File: config.mk
export PLATFORM = ihp-sg13g2
export DESIGN_NAME = step_ctrl
export DESIGN_NICKNAME = d
export VERILOG_FILES = /design/src/rtl/step_ctrl.sv
export SDC_FILE = /design/constraint.sdc
export NUM_CORES = 1
export LEC_CHECK = 0
export ABC_AREA = 1
export BUFFER_PORTS_ARGS = -buffer_cell sg13g2_buf_4
export CAP_MARGIN = 20
export CORE_MARGIN = 20
export CORE_UTILIZATION = 45
export CTS_BUF_LIST = sg13g2_buf_4 sg13g2_buf_8 sg13g2_buf_16
export DETAILED_ROUTE_END_ITERATION = 6
export PLACE_DENSITY = 0.66
export SETUP_SLACK_MARGIN = 0.05
export SYNTH_ARGS = -nofsm -noshare
export SYNTH_HDL_FRONTEND = slang
export SYNTH_SLANG_ARGS = --single-unit
File: constraint.sdc
create_clock -name clk -period 1.3 [get_ports clk]
set_clock_uncertainty 0.05 [all_clocks]
set_input_delay 0.13 -clock clk [delete_from_list [all_inputs] [get_ports clk]]
set_output_delay 0.13 -clock clk [all_outputs]
set_load 0.05 [all_outputs]
File: src/rtl/step_ctrl.sv
// Clock-enable generator for the processor core: debounced push-button bursts in step mode,
// fixed-rate enables in run mode, with halt and a free-running count of issued enables.
module step_ctrl #(
    parameter int unsigned DEBOUNCE_CYCLES = 16,
    parameter int unsigned RUN_DIV         = 4,
    parameter int unsigned BURST_W         = 8
) (
    input  logic               clk,
    input  logic               rst,
    input  logic               step_btn,
    input  logic               clk_select,
    input  logic [BURST_W-1:0] burst_len,
    input  logic               halt,
    output logic               cpu_en,
    output logic               busy,
    output logic [15:0]        step_count
);

    localparam int unsigned CntW = (DEBOUNCE_CYCLES > 1) ? $clog2(DEBOUNCE_CYCLES) : 1;
    localparam int unsigned DivW = (RUN_DIV > 1) ? $clog2(RUN_DIV) : 1;
    localparam logic [CntW-1:0] DebLast = CntW'(DEBOUNCE_CYCLES - 1);
    localparam logic [DivW-1:0] DivLast = DivW'(RUN_DIV - 1);

    typedef enum logic [1:0] {
        StIdle,
        StPress,
        StBurst,
        StRelease
    } state_e;

    state_e             state_q;
    logic               sync1_q;
    logic               s_q;
    logic               sel_q;
    logic               armed_q;
    logic [1:0]         warm_q;
    logic [CntW-1:0]    deb_q;
    logic [BURST_W-1:0] burst_q;
    logic [DivW-1:0]    div_q;
    logic               cpu_en_q;
    logic               busy_q;
    logic [15:0]        count_q;

    logic               mode_chg;
    logic [BURST_W-1:0] burst_load;

    assign mode_chg   = (clk_select != sel_q);
    assign burst_load = (burst_len == '0) ? BURST_W'(1) : burst_len;

    always_ff @(posedge clk) begin
        if (rst) begin
            state_q  <= StIdle;
            sync1_q  <= 1'b0;
            s_q      <= 1'b0;
            sel_q    <= 1'b0;
            armed_q  <= 1'b0;
            warm_q   <= 2'd0;
            deb_q    <= '0;
            burst_q  <= '0;
            div_q    <= '0;
            cpu_en_q <= 1'b0;
            busy_q   <= 1'b0;
            count_q  <= 16'd0;
        end else begin
            sync1_q <= step_btn;
            s_q     <= sync1_q;
            sel_q   <= clk_select;
            if (cpu_en_q) begin
                count_q <= count_q + 16'd1;
            end
            // A button still held through reset must be seen released before it can step again;
            // the synchronizer output is only trusted once it has refilled after reset.
            if (warm_q != 2'd2) begin
                warm_q <= warm_q + 2'd1;
            end else if (!s_q) begin
                armed_q <= 1'b1;
            end

            cpu_en_q <= 1'b0;
            busy_q   <= 1'b0;

            if (mode_chg) begin
                state_q <= StIdle;
                div_q   <= '0;
                deb_q   <= '0;
            end else if (clk_select) begin
                state_q  <= StIdle;
                div_q    <= (div_q == DivLast) ? '0 : div_q + 1'b1;
                cpu_en_q <= (div_q == DivLast) && !halt;
            end else begin
                unique case (state_q)
                    StIdle: begin
                        if (s_q && armed_q) begin
                            state_q <= StPress;
                            deb_q   <= '0;
                        end
                    end
                    StPress: begin
                        if (!s_q) begin
                            state_q <= StIdle;
                        end else if (deb_q == DebLast) begin
                            burst_q <= burst_load;
                            deb_q   <= '0;
                            if (halt) begin
                                state_q <= StRelease;
                            end else begin
                                state_q  <= StBurst;
                                cpu_en_q <= 1'b1;
                                busy_q   <= 1'b1;
                            end
                        end else begin
                            deb_q <= deb_q + 1'b1;
                        end
                    end
                    StBurst: begin
                        if (halt || burst_q == BURST_W'(1)) begin
                            state_q <= StRelease;
                            deb_q   <= '0;
                        end else begin
                            burst_q  <= burst_q - 1'b1;
                            cpu_en_q <= 1'b1;
                            busy_q   <= 1'b1;
                        end
                    end
                    StRelease: begin
                        if (s_q) begin
                            deb_q <= '0;
                        end else if (deb_q == DebLast) begin
                            state_q <= StIdle;
                        end else begin
                            deb_q <= deb_q + 1'b1;
                        end
                    end
                    default: state_q <= StIdle;
                endcase
            end
        end
    end

    assign cpu_en     = cpu_en_q;
    assign busy       = busy_q;
    assign step_count = count_q;

endmodule

---- Yosys cells after proc, flatten, opt, wreduce, memory -nomap -nowiden ----
Cells that the tools add are included.
cells by class
  reduce and logical (&&, ||, !) cells .... 13
  bitwise operators ....................... 4
  muxes and demuxes ....................... 27
  eq/ne operators ......................... 17
  add/sub/neg operators ................... 5
operators with widths
  cell                     count
  $mux W8                  4
  $mux W4                  6
  $add A16 B1 Y16 const B  1
  $ne A2 B2 Y1 const B     8
  $pmux W4 S4              1
  $pmux W8 S2              1
  $mux W2                  7
  $reduce_and A5 Y1        2
  $eq A8 B1 Y1 const B     1
  $logic_not A8 Y1         1
  $pmux W2 S4              1
  $sub A8 B1 Y8 const B    1
  $eq A2 B2 Y1 const B     3
  $mux W1                  6
  $ne A3 B3 Y1 const B     2
  $reduce_and A6 Y1        1
  $add A2 B1 Y2 const B    2
  $add A4 B1 Y4 const B    1
  $eq A4 B4 Y1 const B     1
  $not A1 Y1               4
  $reduce_or A3 Y1         1
  $eq A2 B1 Y1 const B     1
  $logic_and A1 B1 Y1      2
  $logic_not A2 Y1         1
  7 further kinds          7
word-level totals
  word-level logic and storage cells ...... 78
  output and inout port bits .............. 18
  input bits .............................. 13
  register bits ........................... 40

---- Longest topological paths before layout ----
Gate-level depths: netlist of the first run.
  depth after elaboration ................. 5
  mapped depth ............................ 11
  gate-level depth less buffers ........... 11

---- Worst setup path after synthesis of the first run ----
No wires, ideal clock.
  kind .................................... register to register
  start point ............................. reg count_q[0] (netlist: step_count[0])
  end point ............................... reg count_q[15] (netlist: step_count[15])
  arrival ................................. 1.106 ns
  library setup time ...................... 0.119 ns
  path buffers ............................ 0
  stages on the path, launching flop included .. 10
  path slack .............................. 0.025 ns
  data required time ...................... 1.131 ns
  clock period less this slack ............ 1.275 ns
  cells stage by stage .................... dfrbpq_1 -> nand2_2 -> nor2_2 -> nand2_2 -> nor3_2 -> nand3_1 -> nor2b_2 -> nand2_2 -> nand2b_2 -> nor2b_2
on the way
  word-level cells in the longest chain between the ends .. 1
ends and longest elaborated chain
  element                 line  text
  start, declared         42    logic [15:0] count_q;
  start signal, assigned  69    count_q <= count_q + 16'd1;
  $add A16 B1 Y16         69
No other way between the ends.
A chain may end at the register's enable or synchronous reset.

==> results of run 1 <==
registers in the layout, indices dropped and copies added (netlist names):
name and flops:
warm_q 2, armed_q 1, sync1_q 1, sel_q 1
div_q 2, burst_q 8, state_q 2, cpu_en 1
s_q 1, busy 1, step_count 16, deb_q 4
area by class of cell:
class,count,area [sq um],area share [%]
clock inverters,5,27.2,0.564
inverters,32,185,3.84
clock buffers,9,131,2.71
multi-input cells,188,1640,33.9
tie cells,40,290,6.02
repair buffers,49,582,12.1
flip-flops and latches,40,1970,40.9
routing by layer:
layer   part of all wire, %  global-route usage, %
Metal3                   45                   8.58
Metal5                    0                      0
Metal2                   53                   12.7
Metal4                  2.0                      0
how the worst min path moves through the flow:
stage                        start          to  slack, ps
final                          rst  burst_q[6]         10
after global routing           rst  burst_q[6]          1
after CTS                      rst  burst_q[6]          3
after detailed placement   sync1_q         s_q        200
after global placement     sync1_q         s_q        200
after floorplan           step_btn     sync1_q        170
worst register-to-register path: stages, from the launching register on:
cell	delay, ps
sg13g2_dfrbpq_2	200
sg13g2_nand2_2	70
sg13g2_nor2_2	90
sg13g2_nand2_2	80
sg13g2_nor3_2	150
sg13g2_nand3_1	150
sg13g2_nor2b_2	110
sg13g2_nand2_2	70
sg13g2_nand2b_2	30
sg13g2_nor2b_2	90
power breakdown:
part	total (uW)	internal (uW)	switching, uW
logic	85.7	36.6	49.0
registers	1690	1680	6.77
clock network	554	266	288
kinds of logic (layout without fill, tap and decap cells):
group | after synthesis | count (layout) | synth area share [%]
XOR/XNOR | 1 | 1 | 0.380
other | 1 | 40 | 0.190
flip-flops | 40 | 40 | 51.4
AO/OA/AOI/OAI | 42 | 42 | 10.2
buffers and inverters | 36 | 95 | 5.66
AND/OR/NAND/NOR | 145 | 145 | 32.2
stage by stage:
step / instances / power [uW] / hold slack (ps)
floorplan: 304 / 1750 / 170
global placement: 339 / 1790 / 199
detailed placement: 339 / 1790 / 202
CTS: 354 / 2360 / 3.14
global route: 363 / 2420 / 1.25
finish: 363 / 2330 / 14.1
layout by cell type (no fill, tap or decap), types with 4 or more instances in the layout:
cell type	count
sg13g2_a21oi_1	19
sg13g2_buf_1	18
sg13g2_buf_4	39
sg13g2_dfrbpq_1	33
sg13g2_dfrbpq_2	7
sg13g2_inv_1	33
sg13g2_nand2_1	27
sg13g2_nand2_2	7
sg13g2_nand2b_1	6
sg13g2_nand3_1	7
sg13g2_nor2_1	52
sg13g2_nor2_2	5
sg13g2_nor2b_1	9
sg13g2_nor2b_2	4
sg13g2_nor3_1	20
sg13g2_o21ai_1	21
sg13g2_tiehi	40
repair_timing:
action | in CTS | in global routing
setup buffers | 0 | 9
gates resized for setup | 0 | 5
setup endpoints to repair | 0 | 12
endpoints found under the hold margin | 1 | 0
hold buffers | 1 | 0
==> metrics.json, run 1 <==
{
  "cts": {
    "clockBufferDepth": 2,
    "clock_sinks": 40,
    "tritoncts": "done",
    "root_buffer": "sg13g2_buf_4",
    "worstSkewPairLatency_ps": 220,
    "tritoncts.num_buffers": 9,
    "cts.reportedPaths.clkPinSlew_ps": 50,
    "cts.htree.levels": 3
  },
  "synthesis": {
    "yosys_warnings": 1,
    "synth.yosys.seq_area_share_pct": 51.4,
    "synth_top_area_share_pct": 51.4,
    "postSynthCellCount": 265,
    "syn_avg_cell_area_sq_um": 14.4,
    "mappedNetlistArea_sq_um": 3820,
    "postSynth.topFlopCell": "sg13g2_dfrbpq_1",
    "synth.top_cells.by_area": "sg13g2_dfrbpq_1 51%, sg13g2_nor2_1 9.9%, sg13g2_nand2_1 5.1%, sg13g2_o21ai_1 5.0%, sg13g2_nor3_1 4.8%",
    "synth_commonest_cells": "52 x sg13g2_nor2_1, 40 x sg13g2_dfrbpq_1, 28 x sg13g2_inv_1, 27 x sg13g2_nand2_1, 21 x sg13g2_o21ai_1",
    "yosysMostFrequentCell": "sg13g2_nor2_1",
    "synth.largest_area_cell": "sg13g2_dfrbpq_1",
    "synth.ff_latch_count": 40,
    "synthDistinctLibCells": 27
  },
  "timing": {
    "min_period_ps": 1220,
    "timing_worst_slew_pin_value_ps": 226,
    "setup_slack_ps": 83.5,
    "final_setup_tns_ps": 0,
    "finalHoldViolCount": 0,
    "finalSetupViolCount": 0,
    "timing.final.crit_share_pct": 93.6,
    "final_max_slew_viol_count": 0,
    "pins_over_their_fanout_limit": 0,
    "grt_setup_unrepaired": "true",
    "slew_headroom_pct": 91.0,
    "fmax_achieved_mhz": 822
  },
  "die": {
    "design.portCount": 31,
    "die_area_sq_um": 17400,
    "floorplan.initialDensity_pct": 47.9,
    "die_h_um": 132,
    "placementRows": 23,
    "die_width_um": 132,
    "floorplan.core_area_sq_um": 7970,
    "floorplan.tapcells": 0
  },
  "global_routing": {
    "antenna_found_initial": 0,
    "grt_pass1_wl_mm": 10.2,
    "groute.usage.overall_pct": 5.20,
    "pin_count_of_the_biggest_net_entering_global_routing": 9,
    "vias_in_the_first_global_route": 1805,
    "global_route.overflow_total": 0
  },
  "outcome": {
    "outcome": "complete, no violations"
  },
  "route": {
    "via_count": 1791,
    "detailedRoute.firstPassIterationCount": 4,
    "metal4_length_um": 123,
    "routed_wirelength_normalized_by_instance_count_um": 17.2,
    "drt-initial-drc-count": 65,
    "finalWirelength_mm": 6.26,
    "routedLengthmetal2_mm": 3.32,
    "drc": 0,
    "final_antenna_net_count": 0,
    "drt-vias-per-instance": 4.93,
    "dr_wl_metal3_mm": 2.81
  },
  "setup_path": {
    "path_max_fanout": 4,
    "ordered_list_of_cells_on_the_worst_path": "nand2_2, nor2_2, nand2_2, nor3_2, nand3_1, nor2b_2, nand2_2, nand2b_2, nor2b_2",
    "worstPathRequired_ps": 1350,
    "worstSetupStartpointType": "flop",
    "ff2ff_setup_slack_ps": 80,
    "timing.critical_path.slowest_stage_cell": "sg13g2_dfrbpq_2",
    "critical-path-top-delay-family": "simple AND/OR/NAND/NOR gates",
    "crit_top_cell": "sg13g2_nand2_2",
    "worst_r2r_startpoint": "cpu_en",
    "critical_path.endpoint": "step_count[15]",
    "timing.critical_path.arrival_ps": 1270,
    "startpoint": "cpu_en",
    "worstReg2RegEnd": "step_count[15]",
    "cp_capture_type": "flop",
    "path_depth": 9,
    "cpPeakStageDelay_ps": 200,
    "worst-r2r-cell-count": 9,
    "critical_path_class": "flop to flop",
    "sum_of_buffers_and_inverters_on_the_critical_path": 0
  },
  "place": {
    "gp_congestion": 0.475,
    "dpl.hpwl_mm": 4.80,
    "dpl_cell_area_sq_um": 4570,
    "port_buffers": 30,
    "pre_cts_slack_ps": 101
  },
  "worst_hold_path": {
    "hold-path-cell-count": 2,
    "holdCritPathClass": "input port to flop"
  },
  "run": {
    "cap_viol_max_count": 0
  },
  "final_layout": {
    "final_net_count": 373,
    "drive_gt1_share_pct": 18.7,
    "layout_area_growth_over_synthesis_pct": 26.4,
    "fin_area_sq_um": 4820,
    "fillers": 430,
    "n_antenna_cell": 0,
    "post-route-util_pct": 60.5
  },
  "power": {
    "power_density_nw_per_um2": 482,
    "p_leak_uw": 0.219,
    "vdd_drop_max_uv": 4610
  }
}
Note: power is estimated with default switching activity, not from simulation.
==> run 2, diff against run 1 <==
ABC_AREA = default   (was 1)
==> metrics.json, run 2 <==
{
  "final_layout": {
    "fillers": {"value": 435, "change": "was 430"},
    "final_cell_count_without_fillers": {"value": 342, "change": "was 363"},
    "drive_gt1_share": {"value": 18.4, "unit": "%", "change": "was 18.7%"},
    "n_antenna_cell": {"value": 0, "change": "unchanged"},
    "top_library_cells_by_usage_in_the_layout_fill_and_taps_aside": {"value": "40 x sg13g2_tiehi, 40 x sg13g2_buf_4, 33 x sg13g2_dfrbpq_1, 29 x sg13g2_nor2_1, 25 x sg13g2_buf_1", "change": "was 52 x sg13g2_nor2_1, 40 x sg13g2_tiehi, 39 x sg13g2_buf_4, 33 x sg13g2_inv_1, 33 x sg13g2_dfrbpq_1"},
    "regArea": {"value": 1970, "unit": "sq um", "change": "unchanged"},
    "fin_area": {"value": 5000, "unit": "sq um", "change": "was 4820 sq um"},
    "layout_area_growth_over_synthesis": {"value": 29.4, "unit": "%", "change": "was 26.4%"},
    "post-route-util": {"value": 62.3, "unit": "%", "change": "was 60.5%"},
    "multi_input_gate_area": {"value": 1800, "unit": "sq um", "change": "was 1640 sq um"},
    "final_net_count": {"value": 350, "change": "was 373"},
    "largest_register_ff_count": {"value": 16, "change": "unchanged"}
  },
  "synthesis": {
    "synth.top_cells.by_area": {"value": "sg13g2_dfrbpq_1 51%, sg13g2_nor2_1 5.6%, sg13g2_o21ai_1 4.9%, sg13g2_xor2_1 4.9%, sg13g2_nand2_1 2.8%", "change": "was sg13g2_dfrbpq_1 51%, sg13g2_nor2_1 9.9%, sg13g2_nand2_1 5.1%, sg13g2_o21ai_1 5.0%, sg13g2_nor3_1 4.8%"},
    "synthDistinctLibCells": {"value": 31, "change": "was 27"},
    "postSynth.topFlopCell": {"value": "sg13g2_dfrbpq_1", "change": "unchanged"},
    "mappedNetlistArea": {"value": 3860, "unit": "sq um", "change": "was 3820 sq um"},
    "synth_commonest_cells": {"value": "40 x sg13g2_dfrbpq_1, 30 x sg13g2_nor2_1, 21 x sg13g2_o21ai_1, 15 x sg13g2_nand2_1, 13 x sg13g2_xor2_1", "change": "was 52 x sg13g2_nor2_1, 40 x sg13g2_dfrbpq_1, 28 x sg13g2_inv_1, 27 x sg13g2_nand2_1, 21 x sg13g2_o21ai_1"},
    "synth.ff_latch_count": {"value": 40, "change": "unchanged"},
    "postSynthCellCount": {"value": 233, "change": "was 265"},
    "synth.largest_area_cell": {"value": "sg13g2_dfrbpq_1", "change": "unchanged"},
    "yosys_warnings": {"value": 1, "change": "unchanged"},
    "synth.yosys.seq_area_share": {"value": 50.8, "unit": "%", "change": "was 51.4%"},
    "syn_avg_cell_area": {"value": 16.6, "unit": "sq um", "change": "was 14.4 sq um"},
    "synth_top_area_share": {"value": 50.8, "unit": "%", "change": "was 51.4%"},
    "yosysMostFrequentCell": {"value": "sg13g2_dfrbpq_1", "change": "was sg13g2_nor2_1"}
  },
  "setup_path": {
    "ordered_list_of_cells_on_the_worst_path": {"value": "or4_1, or4_1, buf_1, a21o_2, buf_1, nand3_1, a21oi_1", "change": "was nand2_2, nor2_2, nand2_2, nor3_2, nand3_1, nor2b_2, nand2_2, nand2b_2, nor2b_2"},
    "timing.critical_path.slowest_stage_cell": {"value": "sg13g2_or4_1", "change": "was sg13g2_dfrbpq_2"},
    "timing.critical_path.arrival": {"value": 1340, "unit": "ps", "change": "was 1270 ps"},
    "critical_path_class": {"value": "flop to flop", "change": "unchanged"},
    "worstReg2RegEnd": {"value": "burst_q[3]", "change": "was step_count[15]"},
    "ff2ff_setup_slack": {"value": 20, "unit": "ps", "change": "was 80 ps"},
    "cp_capture_type": {"value": "flop", "change": "unchanged"},
    "path_max_fanout": {"value": 6, "change": "was 4"},
    "worstSetupStartpointType": {"value": "flop", "change": "unchanged"},
    "worstPathRequired": {"value": 1360, "unit": "ps", "change": "was 1350 ps"},
    "worst_r2r_startpoint": {"value": "burst_q[3]", "change": "was cpu_en"},
    "sum_of_buffers_and_inverters_on_the_critical_path": {"value": 2, "change": "was 0"},
    "cpPeakStageDelay": {"value": 250, "unit": "ps", "change": "was 200 ps"},
    "worst-r2r-cell-count": {"value": 7, "change": "was 9"},
    "critical-path-top-delay-family": {"value": "simple AND/OR/NAND/NOR gates", "change": "unchanged"}
  },
  "place": {
    "dpl_cell_area": {"value": 4680, "unit": "sq um", "change": "was 4570 sq um"},
    "port_buffers": {"value": 30, "change": "unchanged"},
    "gp_congestion": {"value": 0.503, "change": "was 0.475"},
    "pre_cts_slack": {"value": 27.6, "unit": "ps", "change": "was 101 ps"},
    "place_inst": {"value": 315, "change": "was 339"},
    "dpl.hpwl": {"value": 5.17, "unit": "mm", "change": "was 4.80 mm"}
  },
  "timing": {
    "setup_slack": {"value": 15.3, "unit": "ps", "change": "was 83.5 ps"},
    "finalSetupViolCount": {"value": 0, "change": "unchanged"},
    "fmax_achieved": {"value": 778, "unit": "MHz", "change": "was 822 MHz"},
    "pins_over_their_fanout_limit": {"value": 0, "change": "unchanged"},
    "grt_setup_unrepaired": {"value": "true", "change": "unchanged"},
    "min_period": {"value": 1280, "unit": "ps", "change": "was 1220 ps"},
    "timing_worst_slew_pin_value": {"value": 229, "unit": "ps", "change": "was 226 ps"},
    "finalHoldViolCount": {"value": 0, "change": "unchanged"},
    "final_max_slew_viol_count": {"value": 0, "change": "unchanged"},
    "slew_headroom": {"value": 90.9, "unit": "%", "change": "was 91.0%"},
    "final_setup_tns": {"value": 0, "unit": "ps", "change": "unchanged"},
    "timing.final.crit_share": {"value": 98.8, "unit": "%", "change": "was 93.6%"}
  },
  "die": {
    "floorplan.core_area": {"value": 8010, "unit": "sq um", "change": "was 7970 sq um"},
    "floorplan.initialDensity": {"value": 48.2, "unit": "%", "change": "was 47.9%"},
    "die_width": {"value": 133, "unit": "um", "change": "was 132 um"},
    "design.portCount": {"value": 31, "change": "unchanged"},
    "placementRows": {"value": 23, "change": "unchanged"},
    "die_h": {"value": 133, "unit": "um", "change": "was 132 um"},
    "die_area": {"value": 17600, "unit": "sq um", "change": "was 17400 sq um"},
    "floorplan.tapcells": {"value": 0, "change": "unchanged"}
  },
  "cts": {
    "tritoncts.num_buffers": {"value": 9, "change": "unchanged"},
    "worstSkewPairLatency": {"value": 230, "unit": "ps", "change": "was 220 ps"},
    "root_buffer": {"value": "sg13g2_buf_4", "change": "unchanged"},
    "clock_sinks": {"value": 40, "change": "unchanged"},
    "tritoncts": {"value": "done", "change": "unchanged"},
    "cts.reportedPaths.clkPinSlew": {"value": 40, "unit": "ps", "change": "was 50 ps"},
    "cts.htree.levels": {"value": 3, "change": "unchanged"},
    "clockBufferDepth": {"value": 2, "change": "unchanged"}
  },
  "global_routing": {
    "antenna_found_initial": {"value": 0, "change": "unchanged"},
    "grt_pass1_wl": {"value": 11.0, "unit": "mm", "change": "was 10.2 mm"},
    "pin_count_of_the_biggest_net_entering_global_routing": {"value": 9, "change": "unchanged"},
    "vias_in_the_first_global_route": {"value": 1868, "change": "was 1805"},
    "groute.usage.overall": {"value": 5.59, "unit": "%", "change": "was 5.20%"},
    "global_route.overflow_total": {"value": 0, "change": "unchanged"}
  },
  "power": {
    "power_density": {"value": 473, "unit": "nW/um^2", "change": "was 482 nW/um^2"},
    "p_leak": {"value": 0.212, "unit": "uW", "change": "was 0.219 uW"},
    "vdd_drop_max": {"value": 2180, "unit": "uV", "change": "was 4610 uV"}
  },
  "worst_hold_path": {
    "hold-path-cell-count": {"value": 2, "change": "unchanged"},
    "holdCritPathClass": {"value": "input port to flop", "change": "unchanged"},
    "worst_hold_path.endpoint": {"value": "busy", "change": "was burst_q[6]"},
    "hold_path_startpoint": {"value": "halt", "change": "was rst"}
  },
  "run": {
    "cap_viol_max_count": {"value": 0, "change": "unchanged"}
  },
  "route": {
    "via_count": {"value": 1808, "change": "was 1791"},
    "detailedRoute.firstPassIterationCount": {"value": 4, "change": "unchanged"},
    "drc": {"value": 0, "change": "unchanged"},
    "final_antenna_net_count": {"value": 0, "change": "unchanged"},
    "finalWirelength": {"value": 6.78, "unit": "mm", "change": "was 6.26 mm"},
    "drt-vias-per-instance": {"value": 5.29, "change": "was 4.93"},
    "routed_wirelength_normalized_by_instance_count": {"value": 19.8, "unit": "um", "change": "was 17.2 um"},
    "drt-initial-drc-count": {"value": 80, "change": "was 65"}
  },
  "outcome": {
    "outcome": {"value": "complete, no violations", "change": "unchanged"}
  }
}
==> run 2: cells by family after synthesis <==
family | count (synthesis) | synth area share (%)
compound gates | 45 | 12.0
other cells | 1 | 0.188
xor+xnor | 19 | 7.15
simple gates | 107 | 25.1
mux | 4 | 1.88
buf+inv | 17 | 2.92
flops | 40 | 50.8
==> run 2: how the worst max path moves through the flow <==
stage | from | end | depth (start not counted)
after detailed placement | burst_q[1] | deb_q[1] | 5
after CTS | burst_q[1] | deb_q[1] | 6
after global routing | burst_q[3] | deb_q[1] | 6
final | burst_q[3] | burst_q[3] | 7
after global placement | burst_q[1] | deb_q[2] | 5
after floorplan | step_count[5] | step_count[11] | 6
==> run 2: worst reg2reg max path: stages (launching register included) <==
cell and delay (ps):
sg13g2_dfrbpq_2 190, sg13g2_or4_1 230, sg13g2_or4_1 250, sg13g2_buf_1 90
sg13g2_a21o_2 160, sg13g2_buf_1 80, sg13g2_nand3_1 40, sg13g2_a21oi_1 70
==> run 2: layout make-up <==
class / instances / area share, %
Clock inverter: 7 / 0.763
Timing Repair Buffer: 63 / 14.5
Sequential cell: 40 / 39.5
Clock buffer: 9 / 2.62
Tie cell: 40 / 5.81
Inverter: 8 / 0.872
Multi-Input combinational cell: 175 / 36.0
==> run 2: metrics by stage <==
step / power (uW) / hold slack [ps]
final: 2360 / 30.4
after global routing: 2440 / 10.5
after CTS: 2380 / 3.09
after detailed placement: 1820 / 208
after global placement: 1820 / 210
after floorplan: 1780 / 142
==> run 2: metal layers <==
metal   global-route usage (%)  up-vias  wire length [um]
Metal2                    13.4      766              3590
Metal4                       0        0               115
Metal1                       -     1014                 -
Metal3                    9.38       28              3080
Metal5                       0        -                 0
==> run 2: timing repair <==
| action | CTS | global route |
|---|---|---|
| resized for setup | 0 | 7 |
| hold endpoints to repair | 1 | 1 |
| pin swaps | 1 | 15 |
| setup endpoints to repair | 7 | 14 |
| setup buffers | 3 | 6 |
| hold buffers | 1 | 1 |
==> run 2: power breakdown <==
part | switching (uW) | total (uW) | internal (uW)
combinational | 58.2 | 105 | 46.2
clock | 289 | 559 | 270
sequential | 10.0 | 1700 | 1690
==> run 3, diff against run 2 <==
CORE_MARGIN = default   (was 20)
==> metrics.json, run 3 (synthesis gave the netlist of run 2 again) <==
{
  "place": {
    "dpl.hpwl": {"value": 4.85, "unit": "mm", "change": "was 5.17 mm"},
    "gp_congestion": {"value": 0.484, "change": "was 0.503"},
    "port_buffers": {"value": 30, "change": "unchanged"},
    "dpl_cell_area": {"value": 4690, "unit": "sq um", "change": "was 4680 sq um"},
    "pre_cts_slack": {"value": 42.3, "unit": "ps", "change": "was 27.6 ps"},
    "place_inst": {"value": 316, "change": "was 315"}
  },
  "timing": {
    "timing.final.crit_share": {"value": 95.6, "unit": "%", "change": "was 98.8%"},
    "timing_worst_slew_pin_value": {"value": 298, "unit": "ps", "change": "was 229 ps"},
    "final_setup_tns": {"value": 0, "unit": "ps", "change": "unchanged"},
    "pins_over_their_fanout_limit": {"value": 0, "change": "unchanged"},
    "fmax_achieved": {"value": 804, "unit": "MHz", "change": "was 778 MHz"},
    "setup_slack": {"value": 56.6, "unit": "ps", "change": "was 15.3 ps"},
    "slew_headroom": {"value": 88.1, "unit": "%", "change": "was 90.9%"},
    "finalSetupViolCount": {"value": 0, "change": "unchanged"},
    "grt_setup_unrepaired": {"value": "true", "change": "unchanged"},
    "min_period": {"value": 1240, "unit": "ps", "change": "was 1280 ps"},
    "final_max_slew_viol_count": {"value": 0, "change": "unchanged"},
    "finalHoldViolCount": {"value": 0, "change": "unchanged"}
  },
  "final_layout": {
    "layout_area_growth_over_synthesis": {"value": 27.9, "unit": "%", "change": "was 29.4%"},
    "top_library_cells_by_usage_in_the_layout_fill_and_taps_aside": {"value": "40 x sg13g2_tiehi, 39 x sg13g2_buf_4, 34 x sg13g2_dfrbpq_1, 30 x sg13g2_nor2_1, 23 x sg13g2_buf_1", "change": "was 40 x sg13g2_tiehi, 40 x sg13g2_buf_4, 33 x sg13g2_dfrbpq_1, 29 x sg13g2_nor2_1, 25 x sg13g2_buf_1"},
    "largest_register_ff_count": {"value": 16, "change": "unchanged"},
    "final_net_count": {"value": 345, "change": "was 350"},
    "final_common_cell": "sg13g2_tiehi",
    "fillers": {"value": 463, "change": "was 435"},
    "drive_gt1_share": {"value": 16.6, "unit": "%", "change": "was 18.4%"},
    "fin_area": {"value": 4940, "unit": "sq um", "change": "was 5000 sq um"},
    "n_antenna_cell": {"value": 0, "change": "unchanged"},
    "final_cell_count_without_fillers": {"value": 337, "change": "was 342"}
  },
  "die": {
    "die_area": {"value": 16300, "unit": "sq um", "change": "was 17600 sq um"},
    "floorplan.tapcells": {"value": 0, "change": "unchanged"},
    "floorplan.core_area": {"value": 8360, "unit": "sq um", "change": "was 8010 sq um"},
    "design.portCount": {"value": 31, "change": "unchanged"},
    "die_h": {"value": 128, "unit": "um", "change": "was 133 um"},
    "die_width": {"value": 128, "unit": "um", "change": "was 133 um"},
    "placementRows": {"value": 24, "change": "was 23"},
    "floorplan.initialDensity": {"value": 46.2, "unit": "%", "change": "was 48.2%"}
  },
  "worst_hold_path": {
    "hold-path-cell-count": {"value": 3, "change": "was 2"},
    "worst_hold_path.endpoint": {"value": "sel_q", "change": "was busy"},
    "holdCritPathClass": {"value": "input port to flop", "change": "unchanged"},
    "hold_path_startpoint": {"value": "clk_select", "change": "was halt"}
  },
  "setup_path": {
    "worstSetupStartpointType": {"value": "flop", "change": "unchanged"},
    "ff2ff_setup_slack": {"value": 60, "unit": "ps", "change": "was 20 ps"},
    "worst-r2r-cell-count": {"value": 5, "change": "was 7"},
    "timing.critical_path.arrival": {"value": 1310, "unit": "ps", "change": "was 1340 ps"},
    "worstReg2RegEnd": {"value": "burst_q[0]", "change": "was burst_q[3]"},
    "path_max_fanout": {"value": 6, "change": "unchanged"},
    "cp_capture_type": {"value": "flop", "change": "unchanged"},
    "startpoint": {"value": "burst_q[4]", "change": "was burst_q[3]"},
    "worst_r2r_startpoint": {"value": "burst_q[4]", "change": "was burst_q[3]"},
    "critical_path_class": {"value": "flop to flop", "change": "unchanged"},
    "worstPathRequired": {"value": 1360, "unit": "ps", "change": "about the same"}
  },
  "global_routing": {
    "pin_count_of_the_biggest_net_entering_global_routing": {"value": 9, "change": "unchanged"},
    "global_route.overflow_total": {"value": 0, "change": "unchanged"},
    "groute.usage.overall": {"value": 5.87, "unit": "%", "change": "was 5.59%"},
    "vias_in_the_first_global_route": {"value": 1864, "change": "was 1868"},
    "antenna_found_initial": {"value": 0, "change": "unchanged"},
    "grt_pass1_wl": {"value": 10.6, "unit": "mm", "change": "was 11.0 mm"}
  },
  "cts": {
    "tritoncts.num_buffers": {"value": 9, "change": "unchanged"},
    "cts.reportedPaths.clkPinSlew": {"value": 50, "unit": "ps", "change": "was 40 ps"},
    "tritoncts": {"value": "done", "change": "unchanged"},
    "root_buffer": {"value": "sg13g2_buf_4", "change": "unchanged"},
    "worstSkewPairLatency": {"value": 220, "unit": "ps", "change": "was 230 ps"},
    "clockBufferDepth": {"value": 2, "change": "unchanged"},
    "cts.htree.levels": {"value": 3, "change": "unchanged"},
    "clock_sinks": {"value": 40, "change": "unchanged"}
  },
  "route": {
    "finalWirelength": {"value": 6.32, "unit": "mm", "change": "was 6.78 mm"},
    "drc": {"value": 0, "change": "unchanged"},
    "drt-vias-per-instance": {"value": 5.19, "change": "was 5.29"},
    "final_antenna_net_count": {"value": 0, "change": "unchanged"},
    "detailedRoute.firstPassIterationCount": {"value": 4, "change": "unchanged"},
    "routed_wirelength_normalized_by_instance_count": {"value": 18.8, "unit": "um", "change": "was 19.8 um"},
    "via_count": {"value": 1750, "change": "was 1808"},
    "drt-initial-drc-count": {"value": 73, "change": "was 80"}
  },
  "power": {
    "switching_power": {"value": 352, "unit": "uW", "change": "was 357 uW"},
    "finalPower": {"value": 2360, "unit": "uW", "change": "about the same"},
    "pwr-share-comb": {"value": 4.4, "unit": "%", "change": "about the same"},
    "internal_power": {"value": 2010, "unit": "uW", "change": "about the same"},
    "power_density": {"value": 478, "unit": "nW/um^2", "change": "was 473 nW/um^2"},
    "swShare": {"value": 14.9, "unit": "%", "change": "was 15.1%"},
    "power_frac_clock": {"value": 23.6, "unit": "%", "change": "was 23.7%"},
    "p_leak": {"value": 0.235, "unit": "uW", "change": "was 0.212 uW"},
    "power.sequential.fraction": {"value": 72.0, "unit": "%", "change": "was 71.9%"},
    "vdd_drop_max": {"value": 4530, "unit": "uV", "change": "was 2180 uV"}
  },
  "outcome": {
    "outcome": {"value": "complete, no violations", "change": "unchanged"}
  },
  "run": {
    "cap_viol_max_count": {"value": 0, "change": "unchanged"}
  }
}
==> run 3: final cells by class <==
cell class / count / area, sq um / area share [%]
sequential: 40 / 1970 / 39.9
multi-input combinational: 175 / 1790 / 36.2
timing repair buffer: 58 / 677 / 13.7
tie: 40 / 290 / 5.88
clock buffer: 9 / 131 / 2.65
inverter: 8 / 43.5 / 0.882
clock inverter: 7 / 38.1 / 0.772
==> run 3: metal layers <==
layer | global-route usage [%] | routed length (um)
Metal5 | 0 | 0
Metal3 | 9.43 | 2760
Metal4 | 0 | 48
Metal2 | 14.7 | 3520
==> run 3: timing repair <==
item,CTS,global route
setup buffers,1,2
pin swaps,1,8
resized for setup,0,4
hold buffers,2,0
endpoints found under the setup margin,3,15
endpoints found under the hold margin,2,0
==> run 3: worst max path at each step <==
stage,depth (start not counted),slack [ps],to
2_1_floorplan,6,50,step_count[11]
3_3_place_gp,5,50,deb_q[1]
3_5_place_dp,5,40,deb_q[1]
4_1_cts,6,50,deb_q[1]
5_1_grt,6,-30,deb_q[1]
6_report,5,60,burst_q[0]
==> run 3: worst max-delay path, stage by stage, from the launching register on <==
cell             delay, ps
sg13g2_dfrbpq_1        180
sg13g2_or4_1           220
sg13g2_or4_1           250
sg13g2_a21o_1          210
sg13g2_nand2_1          70
sg13g2_mux2_1          160
==> run 3: power groups by stage <==
stage / logic [uW] / registers (uW) / clock network, uW
2_1_floorplan: 59.6 / 1720 / 0
3_3_place_gp: 98.2 / 1720 / 0
3_5_place_dp: 98.0 / 1720 / 0
4_1_cts: 102 / 1700 / 582
5_1_grt: 117 / 1700 / 631
6_report: 104 / 1700 / 555
==> run 3: metrics by stage <==
| stage | hold WS, ps | util (%) |
|---|---|---|
| 2_1_floorplan | 142 | - |
| 6_report | 50.6 | 59.0 |
| 5_1_grt | 33.7 | 59.0 |
| 3_3_place_gp | 210 | 56.1 |
| 4_1_cts | 37.4 | 58.6 |
| 3_5_place_dp | 207 | 56.1 |
